**config.mk**
```make
export PLATFORM = ihp-sg13g2
export DESIGN_NAME = boot_loader
export DESIGN_NICKNAME = d
export VERILOG_FILES = /design/src/rtl/boot_loader.sv
export SDC_FILE = /design/constraint.sdc
export NUM_CORES = 1
export LEC_CHECK = 0
export ABC_AREA = 0
export BUFFER_PORTS_ARGS = -buffer_cell sg13g2_buf_2
export CAP_MARGIN = 15
export CORE_MARGIN = 24
export CORE_UTILIZATION = 28
export DETAILED_ROUTE_END_ITERATION = 10
export RECOVER_POWER = 25
export SYNTH_ARGS = -nofsm -noshare
export SYNTH_HDL_FRONTEND = slang
export SYNTH_SLANG_ARGS = --single-unit
```
**constraint.sdc**
```tcl
create_clock -name clk -period 2.2 [get_ports clk]
set_input_delay 0.11 -clock clk [delete_from_list [all_inputs] [get_ports clk]]
set_output_delay 0.11 -clock clk [all_outputs]
set_load 0.01 [all_outputs]
```
**src/rtl/boot_loader.sv**
```systemverilog
// Framed byte-stream program loader: writes a checksummed image into instruction
// memory word by word and holds the CPU in reset until the image is verified.
module boot_loader #(
   parameter int unsigned ADDR_W = 8
) (
   input  logic              clk,
   input  logic              rst,
   input  logic              rx_valid,
   input  logic [7:0]        rx_data,
   output logic              rx_ready,
   output logic              imem_we,
   output logic [ADDR_W-1:0] imem_addr,
   output logic [15:0]       imem_wdata,
   output logic              cpu_run,
   output logic              err
);

   localparam logic [7:0] HDR = 8'hA5;

   typedef enum logic [2:0] {
      S_IDLE,
      S_LEN,
      S_HI,
      S_LO,
      S_CSUM,
      S_RUN
   } state_t;

   state_t              state, state_n;
   logic [7:0]          len, len_n;
   logic [7:0]          hi, hi_n;
   logic [7:0]          csum, csum_n;
   logic [ADDR_W-1:0]   cnt, cnt_n;
   logic [ADDR_W-1:0]   addr_n;
   logic [15:0]         wdata_n;
   logic                we_n;
   logic                run_n;
   logic                err_n;
   logic                take;

   // Every state except the terminal one accepts bytes
   assign rx_ready = (state != S_RUN);
   assign take     = rx_valid && rx_ready;

   always_ff @(posedge clk or negedge rst) begin
      if (!rst) begin
         state      <= S_IDLE;
         len        <= '0;
         hi         <= '0;
         csum       <= '0;
         cnt        <= '0;
         imem_we    <= 1'b0;
         imem_addr  <= '0;
         imem_wdata <= '0;
         cpu_run    <= 1'b0;
         err        <= 1'b0;
      end else begin
         state      <= state_n;
         len        <= len_n;
         hi         <= hi_n;
         csum       <= csum_n;
         cnt        <= cnt_n;
         imem_we    <= we_n;
         imem_addr  <= addr_n;
         imem_wdata <= wdata_n;
         cpu_run    <= run_n;
         err        <= err_n;
      end
   end

   // Frame parser: next state, datapath updates and write request
   always_comb begin
      state_n = state;
      len_n   = len;
      hi_n    = hi;
      csum_n  = csum;
      cnt_n   = cnt;
      we_n    = 1'b0;
      addr_n  = imem_addr;
      wdata_n = imem_wdata;
      err_n   = err;

      if (take) begin
         case (state)
            S_IDLE: begin
               if (rx_data == HDR) begin
                  err_n   = 1'b0;
                  state_n = S_LEN;
               end
            end
            S_LEN: begin
               if (rx_data == 8'd0) begin
                  err_n   = 1'b1;
                  state_n = S_IDLE;
               end else begin
                  len_n   = rx_data;
                  cnt_n   = '0;
                  csum_n  = '0;
                  state_n = S_HI;
               end
            end
            S_HI: begin
               hi_n    = rx_data;
               csum_n  = csum + rx_data;
               state_n = S_LO;
            end
            S_LO: begin
               csum_n  = csum + rx_data;
               we_n    = 1'b1;
               addr_n  = cnt;
               wdata_n = {hi, rx_data};
               if (cnt == ADDR_W'(len - 8'd1)) begin
                  state_n = S_CSUM;
               end else begin
                  cnt_n   = cnt + ADDR_W'(1);
                  state_n = S_HI;
               end
            end
            S_CSUM: begin
               if (rx_data == csum) begin
                  state_n = S_RUN;
               end else begin
                  err_n   = 1'b1;
                  state_n = S_IDLE;
               end
            end
            default: ;
         endcase
      end

      // Released only once the verified image is complete
      run_n = (state_n == S_RUN);
   end

endmodule

```
# [After elaboration in Yosys (flattened, before gate mapping)]
# Cells that the tools add are included.
[word_totals] input_bits=11 output_inout_bits=28 reg_bits=62 wordCells=57
[classes] eq_ne=14 bitwise_logic=1 muxes=16 add_sub_neg=3 reduce_logical=13
[op_table] cell="case mux 8 bit (2 select lines)" n=2
[op_table] cell="equality test 8 bit" n=2
[op_table] cell="2-to-1 mux 8 bit" n=2
[op_table] cell="case mux 3 bit (5 select lines)" n=1
[op_table] cell="2-to-1 mux 3 bit" n=4
[op_table] cell="inequality test 2 bit (second input constant)" n=5
[op_table] cell="adder 8 x 1 -> 8 bit (second input constant)" n=1
[op_table] cell="adder 8 bit" n=1
[op_table] cell="equality test 8 bit (second input constant)" n=1
[op_table] cell="logical NOT 8 bit" n=1
[op_table] cell="subtractor 8 x 1 -> 8 bit (second input constant)" n=1
[op_table] cell="equality test 3 x 2 -> 1 bit (second input constant)" n=2
[op_table] cell="equality test 3 bit (second input constant)" n=2
[op_table] cell="AND reduction 3 bit" n=2
[op_table] cell="2-to-1 mux 1 bit" n=5
[op_table] cell="AND reduction 5 bit" n=1
[op_table] cell="AND reduction 2 bit" n=2
[op_table] cell="AND reduction 4 bit" n=1
[op_table] cell="nonzero test 2 bit" n=2
[op_table] cell="equality test 3 x 1 -> 1 bit (second input constant)" n=1
[op_table] cell="logical NOT 3 bit" n=1
[op_table] cell="inequality test 3 bit (second input constant)" n=1
[op_table] cell="case mux 1 bit (3 select lines)" n=1
[op_table] cell="nonzero test 3 bit" n=1
[op_table] cell="other kinds (4)" n=4

# [Longest topological paths before layout]
# Gate-level depths: netlist of run 1.
[logic_depth] word_depth=6 mapped_depth=8 depth_no_buf=7

# [Least setup slack after synthesis of run 1]
# OpenSTA, ideal clock, no wires.
[synth_path] path_type="reg-to-reg" start="register len[1]" end="register cnt[7]" synth_period_minus_slack_ns=1.416 setup_time_ns=0.127 arrival_time_ns=1.289 stages_incl_launch_ff=9 setup_slack_ns=0.784 path_buffers=1 required_ns=2.073 cell_sequence="dfrbpq_1 -> nor4_2 -> and3_1 -> mux2_1 -> a22oi_1 -> nor3_2 -> buf_8 -> or4_2 -> o21ai_1"
[synth_via] elab_chain_cells=4
[synth_rtl] item="start: declaration" line="30" rtl="logic [7:0] len, len_n;"
[synth_rtl] item="start signal: assignment" line="59" rtl="len <= len_n;"
[synth_rtl] item="subtractor 8 x 1 -> 8 bit" line="112" rtl="if (cnt == ADDR_W'(len - 8'd1)) begin"
[synth_rtl] item="equality test 8 bit" line="112"
[synth_rtl] item="inequality test 2 bit (no line)"
[synth_rtl] item="AND reduction 4 bit (no line)"
[synth_rtl] item="end signal: assignment" line="62" rtl="cnt <= cnt_n;"
[synth_rtl] item="end: declaration" line="33" rtl="logic [ADDR_W-1:0] cnt, cnt_n;"
# No other way between the ends.
# A chain may end at the register's enable or synchronous reset.

# [Worst setup path after layout of run 1]
[layout_path] start="register len[0]" end="register cnt[5]"
# Same word-level chain as after synthesis.

==> metrics, run 1 <==
run status=finished with violations; failing checks=fanout limit; GRT overflow=0; Critical Path Sink=cnt[5]; share of layout cells above drive strength 1=0.183; die footprint=37,600 µm²; critical path, cell by cell=nor4_2, and3_1, mux2_1, a22oi_1, nor3_2, buf_1, or3_2, a21oi_1; WL Metal4=180 µm; nature of the critical path endpoint=register; fin crit share=0.736; Slew headroom=0.788; hold buffer count at CTS=0; RePlAce Congestion=0.467; Most used DFF post-synth=dfrbpq_1; CP required=2.36 ns; synth warn=1; core box area=20,300 µm²; final net count=405; number of buffers created by CTS=17; Clock Path Buffers=2; XOR/XNOR Fraction of Synth Area=0.0390; hpwl dp=8640 µm; setup violators final=0; R2R Setup Slk=0.58 ns; R2R depth=8; Peak supply drop=7.11 mV; unrepaired setup endpoints after global routing=no; Hold Vio Cnt, Final=0; clk slew on worst S/H paths=0.03 ns; largest net degree at the start of global routing=17; worst reg2reg endpoint=cnt[5]; vias per cell=6.54; WL Metal2=5900 µm; Largest stage delay, worst path=0.24 ns; htree depth=4; Fillers=1,318; die height=194 µm; n_taps=0; Routed wire per std cell=28.9 µm; Ports=39; post-synthesis simple-gate area fraction=0.208; Iter 0 DRT Violations=117; Row Count=37; max cap viols=0; CP delay by family, top=simple AND/OR/NAND/NOR gates; Initial Util=0.293; Seq cells post-synth=62; Hold Crit Class=in2reg; Vias=2,575; Clock Tree Root=buf_8; design area=7140 µm²; FMAX=0.618 GHz; Initial DRT Pass Iterations=4; first-pass GRT wire length=18,200 µm; Place WS=0.532 ns; All-Layer GR Usage=0.0434; postcts setup bufs=0; Mean Syn Cell Area=18.4 µm²; area delta synth->final=19.9%; Worst EP arrival=1.78 ns; mux contribution to synthesized area=0.131; DRC Markers=0; routed wire length=11,400 µm; final period demand of the worst path=1.62 ns; Netlist cell types=35; Metal3 Wirelength=5300 µm; post-synthesis cell area=5950 µm²; Compound-Gate Fraction of Synth Area=0.0844; CP max stage cell=nor4_2; largest family of logic cells by synthesized area=simple AND/OR/NAND/NOR gates; crit-path max FO=7; TNS Setup=0 ns; Syn Nets=335; critical path depth in cells=8; origin of the worst setup path=len[0]; TritonCTS clock tree=built; worst setup margin=0.582 ns; WS Path Type=reg2reg; clock sinks=62; max-fanout violation count=1; commonest cells after routing, fill and taps aside=62 x dfrbpq_1, 42 x mux2_1, 40 x buf_2; placed cell areas=6380 µm²; Worst setup SP type=register; measured slew at the worst slew-check pin=0.531 ns; Pleak=867 nW; CP Buf/Inv Count=1; most common cell after layout, fill and taps aside=dfrbpq_1; Post-Synthesis Cells=324; RR Startpoint=len[0]; worst skew pair latency=0.29 ns; post_cts resized=0; vias in the first global route=2,792; Setup Skew=0.00427 ns; Slew Viols, Final=0; initial antenna violation count=0; Final ANT Viol Nets=0; Die X-Extent=194 µm; Antenna diodes=0; port bufs=38; sequential fraction of the synthesis area=0.510; Power Dens Cells=711 nW/µm²
[cell usage after synthesis (6+ instances only)]
library cell	number	area, µm²
buf_1	13	94.3
nor2_1	23	167
a21oi_1	10	90.7
mux2_1	42	762
nand3_1	8	72.6
or2_1	9	81.6
o21ai_1	27	245
a221oi_1	6	87.1
and2_1	7	63.5
nand4_1	8	87.1
nor2b_1	8	72.6
dfrbpq_1	62	3040
xnor2_1	11	160
nand2_1	33	240
or3_2	7	102
inv_1	6	32.7
[sequential cells by signal (all words and copies together), names as in the netlist]
register    count
state           3
csum            8
cpu_run         1
hi              8
len             8
imem_wdata     16
imem_addr       8
cnt             8
imem_we         1
err             1
[per-layer routing]
layer | track usage | vias to the layer above | part of all wire
Metal2 | 0.102 | 1202 | 0.52
Metal1 | - | 1332 | -
Metal3 | 0.0747 | 39 | 0.46
Metal5 | 0 | - | 0.0014
Metal4 | 0 | 2 | 0.016
[power breakdown]
group / internal, W / switching [W]
clock network: 0.00109 / 0.000405
registers: 0.00216 / 0.000235
logic: 0.000641 / 0.000546
[worst min-delay path by stage]
stage	slack, ns	end	start	cells past startpoint
2_1_floorplan	0.21	cnt[0]	rst	0
3_5_place_dp	0.28	err	err	2
5_1_grt	0.03	state[0]	rx_valid	3
6_report	0.03	state[0]	rx_valid	3
3_3_place_gp	0.28	err	err	2
4_1_cts	0.02	state[0]	rx_valid	3
[metrics by stage]
step / power, W / util / instances / hold slack (ns)
finish: 0.00507 / 0.351 / 394 / 0.0264
global route: 0.00533 / 0.351 / 394 / 0.0316
CTS: 0.00511 / 0.351 / 394 / 0.0234
detailed placement: 0.00360 / 0.314 / 375 / 0.281
global placement: 0.00357 / 0.314 / 375 / 0.277
floorplan: 0.00319 / - / 324 / 0.206
[cell families (layout without fill, tap and decap cells)]
logic type      count (synthesis)  in the layout
compound gates                 50             50
mux                            43             43
flops                          62             62
xor+xnor                       16             16
buf+inv                        21             91
simple gates                  132            132
[final cells by class]
type	count	area (µm²)	share of cell area
clock inverters	2	10.9	0.00153
multi-input cells	241	2750	0.386
inverters	6	32.7	0.00458
flip-flops and latches	62	3040	0.426
repair buffers	66	552	0.0773
clock buffers	17	749	0.105
[tightest hold or removal path: cells and delay by family]
kind                   cells  cell delay [ns]
AND/OR/NAND/NOR            1             0.04
AO/OA/AOI/OAI              1             0.04
buffers and inverters      1             0.09
Power figures use the tool's default switching activity.
==> inputs of run 2 (changes only) <==
==> constraint.sdc (replaced) <==
create_clock -name clk -period 1.57 [get_ports clk]
set_input_delay 0.0785 -clock clk [delete_from_list [all_inputs] [get_ports clk]]
set_output_delay 0.0785 -clock clk [all_outputs]
set_load 0.01 [all_outputs]
==> run 2 against run 1 <==
Effect of this change: utilization up 0.63 points; routed wire length up 2.6%; critical path depth up 1; clock skew about the same; first-iteration DRC count down 8.5%; maximum frequency up 13%; largest cell class unchanged; largest power group unchanged; cell area up 1.8%; register-to-register slack worse by 0.45 ns; worst setup slack worse by 0.45 ns; total power up 41%; clock power up 39%; the flow still finishes with violations (fanout limit).
==> metrics, run 2 (synthesized netlist as in run 1, its figures left out) <==
Place WS=0.0177 ns (-0.514 ns); most common cell after layout, fill and taps aside=dfrbpq_1; TNS Setup=0 ns (unchanged); DRC Markers=0 (unchanged); largest net degree at the start of global routing=17 (unchanged); Die X-Extent=194 µm (unchanged); worst hold slack=0.00917 ns (-0.0172 ns); R2R depth=9 (+1); Iter 0 DRT Violations=107 (-8.5%); Pleak=862 nW (-0.58%); Final ANT Viol Nets=0 (unchanged); Worst setup SP type=register; share of layout cells above drive strength 1=0.184 (+0.00108); vias in the first global route=2,659 (-4.8%); Slew headroom=0.821 (+0.0324); Biggest register=imem_wdata; Gate power share=0.243 (+0.009); Peak supply drop=9.39 mV (+32%); Initial DRT Pass Iterations=4 (unchanged); Worst EP arrival=1.59 ns (-0.19 ns); clk slew on worst S/H paths=0.03 ns (about the same); WS Path Type=reg2reg; Int Pwr=0.00547 W (+41%); Storage cell area=3040 µm² (unchanged); run status=finished with violations; worst skew pair latency=0.29 ns (about the same); Sw Ratio=0.233 (-0.000636); P_sw=0.00166 W (+40%); routed wire length=11,700 µm (+2.6%); nature of the critical path endpoint=register; critical path, cell by cell=buf_1, nor2b_1, a22oi_1, o21ai_1, nand4_1, buf_1, nor3_1, o21ai_1, nor3_1; Worst Hold Depth=3 (unchanged); Clock Path Buffers=2 (unchanged); Vias=2,592 (+0.66%); first-pass GRT wire length=18,000 µm (-1.2%); Largest stage delay, worst path=0.20 ns (-0.04 ns); Clock Tree Root=buf_8; WL Metal2=6140 µm (+4.0%); die footprint=37,600 µm² (unchanged); Setup Skew=0.00445 ns (+0.000188 ns); CP required=1.72 ns (-0.64 ns); htree depth=4 (unchanged); fin crit share=0.915 (+0.179); failing checks=fanout limit; utilization after layout=0.357 (+0.00633); Largest register FFs=16 (unchanged); number of buffers created by CTS=17 (unchanged); Clock Power Share=0.291 (-0.003); max cap viols=0 (unchanged); initial antenna violation count=0 (unchanged); Antenna diodes=0 (unchanged); die height=194 µm (unchanged); final net count=419 (+3.5%); Routed wire per std cell=28.7 µm (-0.93%); commonest cells after routing, fill and taps aside=62 x dfrbpq_1, 42 x mux2_1, 40 x buf_2; Hold Vio Cnt, Final=0 (unchanged); CP max stage cell=dfrbpq_1; Ports=39 (unchanged); Slew Viols, Final=0 (unchanged); RePlAce Congestion=0.463 (-0.96%); measured slew at the worst slew-check pin=0.450 ns (-0.0813 ns); Metal3 Wirelength=5160 µm (-2.7%); Hold Crit Class=in2reg; All-Layer GR Usage=0.0433 (-0.000132); footprint of the multi-input gates=2760 µm² (+0.13%); hpwl dp=8950 µm (+3.6%); final period demand of the worst path=1.44 ns (-0.182 ns); worst setup margin=0.134 ns (-0.448 ns); max-fanout violation count=1 (unchanged); setup violators final=0 (unchanged); Power Dens Cells=982 nW/µm² (+38%); GRT overflow=0 (unchanged); TritonCTS clock tree=built; FMAX=0.696 GHz (+13%); WL Metal4=403 µm (+120%); core box area=20,300 µm² (unchanged); Row Count=37 (unchanged); unrepaired setup endpoints after global routing=no; port bufs=38 (unchanged); Seq pwr share=0.466 (-0.006); clock sinks=62 (unchanged); area delta synth->final=22.1%; crit-path max FO=5 (-2); n_taps=0 (unchanged); Initial Util=0.293 (unchanged); Fillers=1,305 (-0.99%); vias per cell=6.35 (-2.8%)
-- run 2: worst paths after layout --
| kind | startpoint | endpoint | slack [ns] |
|---|---|---|---|
| worst max-delay path | len[0] | cpu_run | 0.13 |
| worst min-delay path | rx_valid | state[0] | 0.009 |
| worst max register to register | len[0] | cpu_run | 0.13 |
| worst min register to register | err | err | 0.30 |
| max in group asynchronous | rst | cpu_run | 0.97 |
| min in group asynchronous | rst | imem_wdata[12] | 0.08 |
-- run 2: layout make-up --
cell class / instances / share of cell area
clock buffers: 17 / 0.103
clock inverters: 2 / 0.00150
inverters: 6 / 0.00450
multi-input cells: 241 / 0.380
flip-flops and latches: 62 / 0.418
repair buffers: 80 / 0.0932
-- run 2: power by group through the flow --
stage	logic [W]	registers [W]	clock network, W
2_1_floorplan	0.00113	0.00334	0
3_3_place_gp	0.00169	0.00332	0
3_5_place_dp	0.00173	0.00335	0
4_1_cts	0.00175	0.00334	0.00210
5_1_grt	0.00191	0.00339	0.00217
6_report	0.00174	0.00333	0.00207
-- run 2: per-layer routing --
layer | share of wire | GRT usage
Metal2 | 0.52 | 0.107
Metal4 | 0.034 | 0.000840
Metal3 | 0.44 | 0.0695
Metal5 | 0 | 0
-- run 2: critical path: cells and delay by family, from the launching register on --
family	cells	cell delay (ns)
AND/OR/NAND/NOR	4	0.54
AO/OA/AOI/OAI	3	0.30
buffers and inverters	2	0.24
flip-flops	1	0.20
-- run 2: metrics by stage --
step	cells	total power (W)	area (µm²)
detailed placement	386	0.00508	6460
finish	408	0.00713	7260
floorplan	324	0.00447	5950
CTS	406	0.00719	7230
global route	408	0.00747	7260
global placement	386	0.00501	6460
-- run 2: timing repair --
item                                   in CTS  in global routing
gates cloned                                0                  0
pin swaps                                   1                  3
setup buffers                               0                  2
endpoints found under the hold margin       1                  0
resized for setup                           0                  5
hold buffers                                1                  0
setup endpoints to repair                   1                 10
